<file path="config.mk">
export PLATFORM = asap7
export DESIGN_NAME = mem_access_ctrl
export DESIGN_NICKNAME = d
export VERILOG_FILES = /design/src/rtl/mem_access_ctrl.sv
export SDC_FILE = /design/constraint.sdc
export NUM_CORES = 1
export LEC_CHECK = 0
export BUFFER_PORTS_ARGS = -buffer_cell BUFx2_ASAP7_75t_R
export CAP_MARGIN = 10
export CORE_MARGIN = 2
export CORE_UTILIZATION = 45
export CORNER = WC
export CTS_CLUSTER_SIZE = 20
export DETAILED_ROUTE_END_ITERATION = 10
export HOLD_SLACK_MARGIN = 8.0
export PLACE_DENSITY = 0.75
export RECOVER_POWER = 100
export SYNTH_ARGS = -nofsm -noshare
export SYNTH_HDL_FRONTEND = slang
export SYNTH_SLANG_ARGS = --single-unit
</file>
<file path="constraint.sdc">
# times in ps, capacitances in fF
create_clock -name CLK -period 445 [get_ports CLK]
set_input_delay 22.25 -clock CLK [delete_from_list [all_inputs] [get_ports CLK]]
set_output_delay 22.25 -clock CLK [all_outputs]
set_load 1 [all_outputs]
</file>
<file path="src/rtl/mem_access_ctrl.sv">
// Memory-stage access controller: one data-cache transaction per EX/MEM load/store, held until dhit.
// Optional abort-on-timeout is enabled by defining MEMSTAGE_TIMEOUT_EN.
module mem_access_ctrl #(
    parameter int WORD_W      = 32,
    parameter int TIMEOUT_CYC = 255
) (
    input  logic              CLK,
    input  logic              RST,
    input  logic              ihit,
    input  logic              flush,
    input  logic              req_ren,
    input  logic              req_wen,
    input  logic [WORD_W-1:0] req_addr,
    input  logic [WORD_W-1:0] req_wdata,
    input  logic              dhit,
    input  logic [WORD_W-1:0] dmemload,
    output logic              dmemREN,
    output logic              dmemWEN,
    output logic [WORD_W-1:0] dmemaddr,
    output logic [WORD_W-1:0] dmemstore,
    output logic [WORD_W-1:0] load,
    output logic              mem_stall,
    output logic              acc_done,
    output logic              timeout
);

    typedef enum logic [1:0] {IDLE, ACCESS, DONE} state_t;

    state_t            state, state_next;
    logic              start;
    logic              is_wr;
    logic              squash_q;
    logic              squashed;
    logic              expire;
    logic [WORD_W-1:0] addr_q, wdata_q, load_q, load_next;

    assign start    = (req_ren | req_wen) & ~flush;
    assign squashed = squash_q | flush;

`ifdef MEMSTAGE_TIMEOUT_EN
    localparam int CNT_W = $clog2(TIMEOUT_CYC + 1);

    logic [CNT_W-1:0] cnt;
    logic             timeout_q;

    // Expire on the last permitted ACCESS cycle so the request is up for exactly TIMEOUT_CYC cycles.
    assign expire  = (state == ACCESS) && !dhit && (cnt == CNT_W'(TIMEOUT_CYC - 1));
    assign timeout = timeout_q;

    always_ff @(posedge CLK) begin
        if (RST) begin
            cnt       <= '0;
            timeout_q <= 1'b0;
        end else begin
            if (state != ACCESS) cnt <= '0;
            else                 cnt <= cnt + 1'b1;
            if (expire) timeout_q <= 1'b1;
        end
    end
`else
    assign expire  = 1'b0;
    assign timeout = 1'b0;
`endif

    always_comb begin
        state_next = state;
        load_next  = load_q;
        case (state)
            IDLE: begin
                if (start) state_next = ACCESS;
            end
            ACCESS: begin
                // A squashed access still completes on the cache side but never reaches MEM/WB.
                if (dhit) begin
                    state_next = squashed ? IDLE : DONE;
                    if (!is_wr && !squashed) load_next = dmemload;
                end else if (expire) begin
                    state_next = squashed ? IDLE : DONE;
                    if (!is_wr && !squashed) load_next = WORD_W'(32'hDEADBEEF);
                end
            end
            DONE: begin
                if (ihit || flush) state_next = IDLE;
            end
            default: state_next = IDLE;
        endcase
    end

    always_ff @(posedge CLK) begin
        if (RST) begin
            state    <= IDLE;
            is_wr    <= 1'b0;
            addr_q   <= '0;
            wdata_q  <= '0;
            load_q   <= '0;
            squash_q <= 1'b0;
        end else begin
            state  <= state_next;
            load_q <= load_next;
            if (state == IDLE && start) begin
                addr_q  <= req_addr;
                wdata_q <= req_wdata;
                is_wr   <= req_wen;
            end
            if (state_next == IDLE)
                squash_q <= 1'b0;
            else if (state == ACCESS && flush)
                squash_q <= 1'b1;
        end
    end

    assign dmemREN   = (state == ACCESS) && !is_wr;
    assign dmemWEN   = (state == ACCESS) && is_wr;
    assign dmemaddr  = addr_q;
    assign dmemstore = wdata_q;
    assign load      = load_q;
    assign mem_stall = ((state == IDLE) && start) || (state == ACCESS);
    assign acc_done  = (state == DONE);

endmodule

</file>
# After elaboration in Yosys (flattened, before gate mapping)
# Index checks and enable logic that the tools add are counted.
word_totals:
  out_inout_bits: 101
  latch_bits: 0
  input_bits: 103
  elab_cells: 32
  memories: 0
  rom_bits: 0
  ff_bits: 100
  ram_bits: 0
classes:
  magnitude_cmp: 0
  eq_ne: 2
  mux: 7
  shift: 0
  multipliers: 0
  reduce_logical: 13
  bitwise: 4
  n_addsub: 0
  div_mod_pow: 0
op_table:
  columns: ["cell", "n"]
  rows:
  - ["$mux W32", 2]
  - ["$mux W2", 4]
  - ["$pmux W2 S3", 1]
  - ["$logic_and A1 B1 Y1", 5]
  - ["$logic_not A2 Y1", 2]
  - ["$reduce_and A3 Y1", 1]
  - ["$eq A2 B1 Y1 const B", 1]
  - ["$eq A2 B2 Y1 const B", 1]
  - ["$logic_not A1 Y1", 2]
  - ["$logic_or A1 B1 Y1", 2]
  - ["$or A1 B1 Y1", 2]
  - ["$reduce_or A2 Y1", 1]
  - ["$and A1 B1 Y1", 1]
  - ["$not A1 Y1", 1]

# Logic depth before layout (Yosys ltp)
# Gate-level depths: netlist of run 1.
depth:
  ltp_word: 6
  depth_mapped: 7
  ltp_nobuf: 4

# Worst setup path after synthesis of run 1
# No wires, ideal clock.
synth_timing:
  kind: "register to register"
  from: "reg state[1]"
  to: "reg load_q[10], in the netlist load[10]"
  required_ps: 417.4
  setup_time_ps: 27.6
  arrival_ps: 367.5
  setup_slack_ps: 50.0
  period_less_slack_ps: 395.0
  path_stages_with_launch: 8
  path_buffers: 3
  path_cell_list: "DFFHQNx1 > INVx2 > OR5x1 > BUFx3 > BUFx3 > NAND2x1 > OA211x2 > BUFx2"
synth_between:
  elab_chain_cells: 2
synth_rtl:
  columns: ["element", "line", "source"]
  rows:
  - ["start, declared", "29", "state_t state, state_next;"]
  - ["start signal, assigned", "98", "state <= state_next;"]
  - ["$eq A2 B1 Y1", "68", "case (state)"]
  - ["$reduce_and A3 Y1 (no line)", null, null]
  - ["end signal, assigned", "99", "load_q <= load_next;"]
  - ["end, declared", "35", "logic [WORD_W-1:0] addr_q, wdata_q, load_q, load_next;"]
# Every way passes these cells.
# A chain may end at the register's enable or synchronous reset.

# Worst setup path in the final report of run 1
layout_timing:
  from: "reg state[1]"
  to: "reg wdata_q[14], in the netlist dmemstore[14]"
layout_between:
  elab_chain_cells: 2
layout_rtl:
  columns: ["element", "line", "source"]
  rows:
  - ["$logic_not A2 Y1", "100", "if (state == IDLE && start) begin"]
  - ["$logic_and A1 B1 Y1", "100", null]
  - ["end signal, assigned", "102", "wdata_q <= req_wdata;"]
  - ["end, declared", "35", null]
# Every way passes these cells.

==> impl_metrics.ini, run 1 <==
[clocking]
ctsRootBufferMaster = BUFx4_ASAP7_75t_R
cts-root-to-sink-buffers = 2
cts_tree = built
cts_max_level = 3
cts_num_sinks = 100
clkLatencyLatePin_ps = 95
clk_pin_slew_worst_paths_ps = 41
cts_made_buffers = 9

[synth]
synth_compound_gate_area_share_pct = 18.12
yosys_warnings = 1
synth_top_area_cell = DFFHQNx1_ASAP7_75t_R
synth.top_cell.area_share_pct = 44.40
netlist_area_before_placement_um2 = 65.67
netlist-cell-type-count = 20
dominant_combinational_cell_family_by_area_after_synthesis = buffers and inverters
synth-simple-area-share_pct = 14.99
post_synth_xor_area_fraction_pct = 0
synth_top_cells_by_area = DFFHQNx1_ASAP7_75t_R, OA211x2_ASAP7_75t_R, BUFx2_ASAP7_75t_R, OR2x2_ASAP7_75t_R, INVx1_ASAP7_75t_R
syn-mean-instance-area_um2 = 0.1207
syn-num-nets = 647
syn_inst_count = 544
synth-seq-cells = 100
post_synthesis_share_of_cell_area_spent_on_full_adders_half_adders_and_majority_gates_pct = 0
yosysSeqAreaShare_pct = 44.40

[grt]
grt_use_total_pct = 8.040
grt_max_degree = 68
total_gr_overflow = 0
first_global_vias = 5105
grt_first_pass_wirelength_um = 2665

[setup_path]
slowest_delay_ps = 94
timing.reg2reg.setup_slack_ps = 24
crit_slowest_cell = DFFHQNx1_ASAP7_75t_R
r2r_cells = 5
worstPathCellList = BUFx2 > AND3x1 > OA21x2 > BUFx3 > OA211x2
critical_path_arrival_ps = 495
worstSetupPathType = flop to flop
worstSetupStartpointType = flop
cp-end-kind = flop
critPathMaxFanout = 28
worst_ep_required_time_ps = 519
critical_path.reg2reg.startpoint = state[1]
timing.rr.end = dmemstore[14]

[drt]
vias = 5260
drt-m2-wl_um = 602
routed_wire_length_per_instance_um = 1.999
wl_m4_um = 239
initialDrtViolationCount = 108
ant_nets = 0
wl_um = 1741
residual_drc = 0
drt-pass1-iter-count = 4
route.m3.wl_um = 762
post_drt_via_cell_ratio = 6.039

[cells_and_area]
finalNetCount = 883
layout.filler_cells = 655
sequential_cell_area_um2 = 29.16
antenna_cells_inserted = 0
syn_to_final_growth_pct = 30.55
final_layout_size_suffix_gt1_share_pct = 68.07
utilization_pct = 60.20
area_used_by_multi_input_combinational_logic_um2 = 21.74

[timing]
max_freq_ghz = 2.373
post-route-min-period_ps = 421.4
worst_slew_pin_slew_ps = 176.4
final-hold-violation-count = 0
finalSetupViolations = 0
sum_neg_setup_slack_ps = 0
slew_headroom_pct = 44.86
timing.final.max_slew_violations = 0
clock-skew-final_ps = 6.150
final.period_utilization_pct = 94.70
rsz0062_at_grt = false

[die]
starting_density_of_the_core_pct = 46.11
floorplan.die_area_um2 = 258.6
die_w_um = 16.08
vertical_extent_of_the_die_um = 16.08
floorplan.core_area_um2 = 142.4
io_pins = 204
num_rows = 44

[place]
buffer_ports.inserted = 202
hpwlAfterDp_um = 1200
place_congestion = 0.5666

[pwr]
leakagePower_nw = 1133
report.power.total_mw = 0.4585
power_density_nw_per_um2 = 5348
ir_worst_vdd_v = 0.001961

[worst_hold_path]
hold_start = ihit
holdPathEnd = squash_q
holdCritPathClass = primary input to flop
worstHoldPathCells = 5

[run_status]
outcome = complete, no violations

[run]
max_cap_violations = 0
repair_timing:
item | CTS | global route
endpoints found under the hold margin | 100 | 0
setup buffers | 2 | 0
hold buffers | 141 | 0
gates resized for setup | 2 | 2
endpoints found under the setup margin | 1 | 1
worst max-delay path: cells and delay by family, from the launching register on:
| family | cells | cell delay (ps) |
|---|---|---|
| AO/OA/AOI/OAI | 2 | 123 |
| buffers and inverters | 2 | 121 |
| flip-flops | 1 | 94 |
| AND/OR/NAND/NOR | 1 | 54 |
Yosys cell counts:
library cell / n
OR2x2_ASAP7_75t_R: 64
BUFx6f_ASAP7_75t_R: 4
NAND2x1_ASAP7_75t_R: 36
OA21x2_ASAP7_75t_R: 2
INVx2_ASAP7_75t_R: 2
AND3x1_ASAP7_75t_R: 3
NOR2x1_ASAP7_75t_R: 3
DFFHQNx1_ASAP7_75t_R: 100
AND2x2_ASAP7_75t_R: 1
OR4x1_ASAP7_75t_R: 1
INVx1_ASAP7_75t_R: 99
OR3x1_ASAP7_75t_R: 3
BUFx3_ASAP7_75t_R: 45
BUFx2_ASAP7_75t_R: 79
TIELOx1_ASAP7_75t_R: 1
OA211x2_ASAP7_75t_R: 96
AO21x1_ASAP7_75t_R: 2
AOI221x1_ASAP7_75t_R: 1
OR5x1_ASAP7_75t_R: 1
AOI21x1_ASAP7_75t_R: 1
layer usage:
layer  vias to the layer above  track usage, %
M1                        2085               -
M2                        2604           15.53
M3                         436           15.10
M4                         133           4.884
M5                           2           4.033
M6                           0               0
M7                           -               0
cells in the final DEF (no fill, tap or decap), types with 3 or more instances in the layout:
cell type / n
OR2x2_ASAP7_75t_R: 64
NOR2x1_ASAP7_75t_R: 3
OA211x2_ASAP7_75t_R: 96
INVx1_ASAP7_75t_R: 98
BUFx2_ASAP7_75t_R: 349
AND3x1_ASAP7_75t_R: 3
BUFx4_ASAP7_75t_R: 9
DFFHQNx1_ASAP7_75t_R: 100
NAND2x1_ASAP7_75t_R: 36
OR3x1_ASAP7_75t_R: 3
INVx2_ASAP7_75t_R: 3
final cells by class:
class	count	share of cell area, %
Clock inverter	2	0.2041
Tap cell	88	2.993
Clock buffer	12	1.956
Multi-Input combinational cell	214	25.36
Tie cell	1	0.05102
Sequential cell	100	34.01
Timing Repair Buffer	353	30.22
Inverter	101	5.204
per-stage QoR:
stage                     hold slack (ps)  area [um^2]  instances  setup slack, ps
after floorplan                     13.57        65.67        544            49.97
after global placement              58.55        73.56        714            51.40
after detailed placement            60.04        73.56        714            41.35
after CTS                           14.17        85.86        871            10.64
after global routing                14.27        85.73        871            7.687
final                               19.25        85.73        871            23.60
flip-flops by register name (all words and copies together), names as in the netlist:
| signal | count |
|---|---|
| dmemaddr | 32 |
| dmemstore | 32 |
| is_wr | 1 |
| load | 32 |
| squash_q | 1 |
| state | 2 |
power by group:
group / switching (mW) / internal, mW / total [mW]
clock network: 0.0665 / 0.0587 / 0.125
logic: 0.0406 / 0.0587 / 0.100
registers: 0.00511 / 0.228 / 0.233
total: 0.112 / 0.345 / 0.458
cell families (layout without fill, tap and decap cells):
group | after synthesis | count (layout)
other | 1 | 1
AOI/OAI and AO/OA | 102 | 102
DFF | 100 | 100
buffers and inverters | 229 | 468
and+or+nand+nor | 112 | 112
how the worst max path moves through the flow:
| stage | from | to | slack [ps] |
|---|---|---|---|
| after floorplan | state[1] | load[10] | 50 |
| after detailed placement | state[1] | load[8] | 41 |
| final | state[1] | dmemstore[14] | 24 |
| after global placement | state[1] | load[30] | 51 |
| after CTS | state[0] | mem_stall | 11 |
| after global routing | state[0] | load[26] | 8 |
No activity file was read; power rests on OpenSTA's default activity.
==> run 2: changes to the inputs <==
--- a/config.mk
+++ b/config.mk
@@ -10,6 +10,7 @@
 export CORE_MARGIN = 2
 export CORE_UTILIZATION = 45
 export CORNER = WC
+export CTS_BUF_LIST = BUFx16f_ASAP7_75t_R
 export CTS_CLUSTER_SIZE = 20
 export DETAILED_ROUTE_END_ITERATION = 10
 export HOLD_SLACK_MARGIN = 8.0
==> impl_metrics.ini, run 2 (synthesized netlist as in run 1, its figures left out) <==
[drt]
initialDrtViolationCount = 123
wl_um = 1569
routed_wire_length_per_instance_um = 2.056
residual_drc = 0
drt-pass1-iter-count = 4
post_drt_via_cell_ratio = 6.176
ant_nets = 0
vias = 4712

[setup_path]
crit_slowest_cell = DFFHQNx1_ASAP7_75t_R
worstSetupStartpointType = flop
worst_ep_required_time_ps = 423
path_buf_inv = 3
worstSetupPathType = flop to output pin
worstPathCellList = INVx2 > OR4x1 > BUFx3 > NAND2x1 > BUFx2
critical_path_arrival_ps = 402
worst_path_top_cell_family_by_delay = buffers and inverters
critPathMaxFanout = 35
cp-end-kind = output pin
slowest_delay_ps = 102

[clocking]
clkLatencyLatePin_ps = 65
ctsRootBufferMaster = BUFx16f_ASAP7_75t_R
clk_pin_slew_worst_paths_ps = 16
cts_num_sinks = 100
cts-root-to-sink-buffers = 2
cts_max_level = 3
cts_tree = built
cts_made_buffers = 9

[place]
hpwlAfterDp_um = 1200
dpl.cell_count = 714
place_congestion = 0.5666
buffer_ports.inserted = 202

[die]
die_w_um = 16.08
num_rows = 44
floorplan.core_area_um2 = 142.4
floorplan.die_area_um2 = 258.6
io_pins = 204
starting_density_of_the_core_pct = 46.11
vertical_extent_of_the_die_um = 16.08

[cells_and_area]
sequential_cell_area_um2 = 29.16
finalNetCount = 775
most_used_cells_in_the_layout_excluding_fill_and_tap_cells = BUFx2_ASAP7_75t_R, DFFHQNx1_ASAP7_75t_R, INVx1_ASAP7_75t_R
syn_to_final_growth_pct = 21.18
layout.filler_cells = 689
area_used_by_multi_input_combinational_logic_um2 = 21.74
layout_commonest_cell = BUFx2_ASAP7_75t_R
instances_no_fill = 763
final_layout_size_suffix_gt1_share_pct = 62.96
utilization_pct = 55.88
antenna_cells_inserted = 0

[pwr]
leakagePower_nw = 1071
ir_worst_vdd_v = 0.002198
power_density_nw_per_um2 = 6591

[timing]
slew_headroom_pct = 44.72
rsz0062_at_grt = false
sum_neg_setup_slack_ps = 0
timing.final.max_slew_violations = 0
final-hold-violation-count = 0
max_freq_ghz = 2.358
worst_slew_pin_slew_ps = 176.9
finalSetupViolations = 0
clock-skew-final_ps = 4.026
final.period_utilization_pct = 95.30
post-route-min-period_ps = 424.1

[grt]
grt_max_degree = 68
total_gr_overflow = 0
grt_use_total_pct = 7.176
first_global_vias = 4497
grt_first_pass_wirelength_um = 2370

[run]
max_cap_violations = 0

[worst_hold_path]
holdCritPathClass = primary input to flop

[run_status]
outcome = complete, no violations
==> run 2: through the flow <==
| step | power (mW) | setup WS, ps | hold slack, ps | cell area (um^2) |
|---|---|---|---|---|
| detailed placement | 0.3250 | 41.35 | 60.04 | 73.56 |
| global placement | 0.3238 | 51.40 | 58.55 | 73.56 |
| finish | 0.5245 | 20.93 | 11.65 | 79.58 |
| floorplan | 0.3090 | 49.97 | 13.57 | 65.67 |
| global route | 0.5387 | 3.333 | 11.69 | 79.58 |
| CTS | 0.5281 | 13.40 | 8.881 | 79.61 |
==> run 2: path summary, 6_finish.rpt <==
kind,startpoint,to,slack (ps),cells after the start
setup / recovery,state[0],mem_stall,21,5
hold / removal,flush,state[1],12,3
setup reg to reg,state[1],load[26],32,5
hold reg to reg,squash_q,squash_q,89,1
==> run 2: timing repair <==
action / CTS / global route
resized for setup: 0 / 0
hold endpoints to repair: 36 / 0
setup buffers: 0 / 0
hold buffers: 35 / 0
endpoints found under the setup margin: 0 / 0
==> run 2: final cells by class <==
class,instances,area share (%)
clock buffer,10,4.031
clock inverter,4,0.3664
inverter,101,5.606
multi-input combinational,214,27.32
sequential,100,36.64
tap,88,3.225
tie,1,0.05497
timing repair buffer,245,22.76
==> run 2: worst min-delay path: cells and delay by family <==
family / cells / cell delay [ps]
buf+inv: 1 / 25
compound gates: 1 / 31
simple gates: 1 / 17
==> run 2: report_power, final <==
part / switching (mW) / total [mW] / leakage, nW / internal, mW
logic: 0.0362 / 0.0866 / 726 / 0.0497
clock network: 0.0780 / 0.201 / 75.0 / 0.123
registers: 0.00520 / 0.237 / 271 / 0.231
==> run 2: layer usage <==
layer | up-vias | wire length [um] | global-route usage (%)
M1 | 1869 | - | -
M2 | 2362 | 564 | 14.13
M6 | 0 | 0 | 0
M7 | - | 0 | 0
M5 | 0 | 146 | 4.467
M3 | 360 | 629 | 12.12
M4 | 121 | 228 | 5.004
==> run 3: changes to the inputs <==
==> constraint.sdc (replaced) <==
# times in ps, capacitances in fF
create_clock -name CLK -period 414 [get_ports CLK]
set_input_delay 20.7 -clock CLK [delete_from_list [all_inputs] [get_ports CLK]]
set_output_delay 20.7 -clock CLK [all_outputs]
set_load 1 [all_outputs]
==> impl_metrics.ini, run 3 (synthesized netlist as in run 1, its figures left out) <==
[drt]
route.m3.wl_um = 651
wl_m4_um = 213
vias = 4739
ant_nets = 0
top_layer = M5
routed_wire_length_per_instance_um = 2.048
wl_um = 1575
residual_drc = 0
drt-pass1-iter-count = 4
initialDrtViolationCount = 150
drt-m2-wl_um = 572
post_drt_via_cell_ratio = 6.163

[grt]
grt_use_total_pct = 7.229
total_gr_overflow = 0
grt_first_pass_wirelength_um = 2396
first_global_vias = 4546
grt_max_degree = 68

[clocking]
cts_num_sinks = 100
clkLatencyLatePin_ps = 66
cts_tree = built
ctsRootBufferMaster = BUFx16f_ASAP7_75t_R
cts_made_buffers = 9
cts_max_level = 3
clk_pin_slew_worst_paths_ps = 16
cts-root-to-sink-buffers = 2

[place]
hpwlAfterDp_um = 1187
buffer_ports.inserted = 202
dpl.cell_count = 715
place_congestion = 0.5707

[timing]
max_freq_ghz = 2.518
rsz0062_at_grt = false
finalSetupViolations = 0
post-route-min-period_ps = 397.2
sum_neg_setup_slack_ps = 0
timing.final.max_slew_violations = 0
slew_headroom_pct = 50.57
final-hold-violation-count = 0
worst_slew_pin_slew_ps = 158.2
whs_ps = 14.76
clock-skew-final_ps = 4.595
final.period_utilization_pct = 95.95

[cells_and_area]
final_layout_size_suffix_gt1_share_pct = 62.85
layout.filler_cells = 686
antenna_cells_inserted = 0
most_used_cells_in_the_layout_excluding_fill_and_tap_cells = BUFx2_ASAP7_75t_R, INVx1_ASAP7_75t_R, DFFHQNx1_ASAP7_75t_R
instances_no_fill = 769
finalNetCount = 780
syn_to_final_growth_pct = 21.38
layout_commonest_cell = BUFx2_ASAP7_75t_R

[setup_path]
worstSetupStartpointType = flop
worst_path_top_cell_family_by_delay = buffers and inverters
worst_ep_required_time_ps = 393
critPathMaxFanout = 33
path_buf_inv = 3
cp-end-kind = output pin
worstPathCellList = INVx2 > OR4x1 > BUFx4f > NAND2x1 > BUFx2
crit_slowest_cell = DFFHQNx1_ASAP7_75t_R
slowest_delay_ps = 93
worstSetupPathType = flop to output pin
critical_path_arrival_ps = 377

[pwr]
ir_worst_vdd_v = 0.002263
leakagePower_nw = 1071
power_density_nw_per_um2 = 6891
report.power.total_mw = 0.5492

[run]
max_cap_violations = 0

[run_status]
outcome = complete, no violations

[die]
num_rows = 44
floorplan.core_area_um2 = 142.4
floorplan.die_area_um2 = 258.6
io_pins = 204
starting_density_of_the_core_pct = 46.11
die_w_um = 16.08
vertical_extent_of_the_die_um = 16.08

[worst_hold_path]
holdCritPathClass = primary input to flop
[run 3: cell count changes in the layout (fill, tap and decap cells not counted), sizes merged]
cell / change
BUF: +4
INV: +2
[run 3: final timing paths]
kind | startpoint | end | slack (ps) | depth (start not counted)
worst max-delay path | state[0] | mem_stall | 17 | 5
worst min-delay path | RST | state[1] | 15 | 3
worst max register to register | state[1] | load[19] | 27 | 5
worst min register to register | squash_q | squash_q | 88 | 1
[run 3: per-stage QoR]
step	utilization, %	instance area (um^2)	setup WS (ps)
floorplan	-	65.67	18.97
global placement	51.75	73.70	45.00
detailed placement	51.75	73.70	35.64
CTS	55.92	79.64	1.179
global route	55.97	79.71	1.929
finish	55.97	79.71	16.78
[run 3: layout make-up]
cell class	count	area, um^2	area share (%)
well taps	88	2.566	3.219
repair buffers	250	18.53	23.25
inverters	101	4.461	5.597
multi-input cells	214	21.74	27.27
tie cells	1	0.04374	0.05487
flip-flops and latches	100	29.16	36.58
clock buffers	9	2.887	3.622
clock inverters	6	0.3208	0.4024
[run 3: layer usage]
metal	vias to the layer above	global-route usage, %
M3	359	12.89
M6	0	0
M4	122	4.553
M2	2378	14.17
M1	1880	-
M5	0	4.141
M7	-	0
[run 3: report_power, final]
| part | switching, mW | total (mW) | internal, mW |
|---|---|---|---|
| registers | 0.00542 | 0.254 | 0.249 |
| logic | 0.0393 | 0.0939 | 0.0539 |
| clock network | 0.0817 | 0.201 | 0.119 |
| total | 0.126 | 0.549 | 0.422 |
[run 3: worst register-to-register path, stage by stage (launching register included)]
cell                  delay (ps)
DFFHQNx1_ASAP7_75t_R          92
INVx2_ASAP7_75t_R             28
OR5x1_ASAP7_75t_R             78
BUFx3_ASAP7_75t_R             79
NAND2x1_ASAP7_75t_R           44
OA211x2_ASAP7_75t_R           44
[run 3: what timing repair did]
action	CTS	global route
endpoints found under the hold margin	36	0
endpoints found under the setup margin	1	1
gates resized for setup	2	0
hold buffers	37	0
setup buffers	0	2
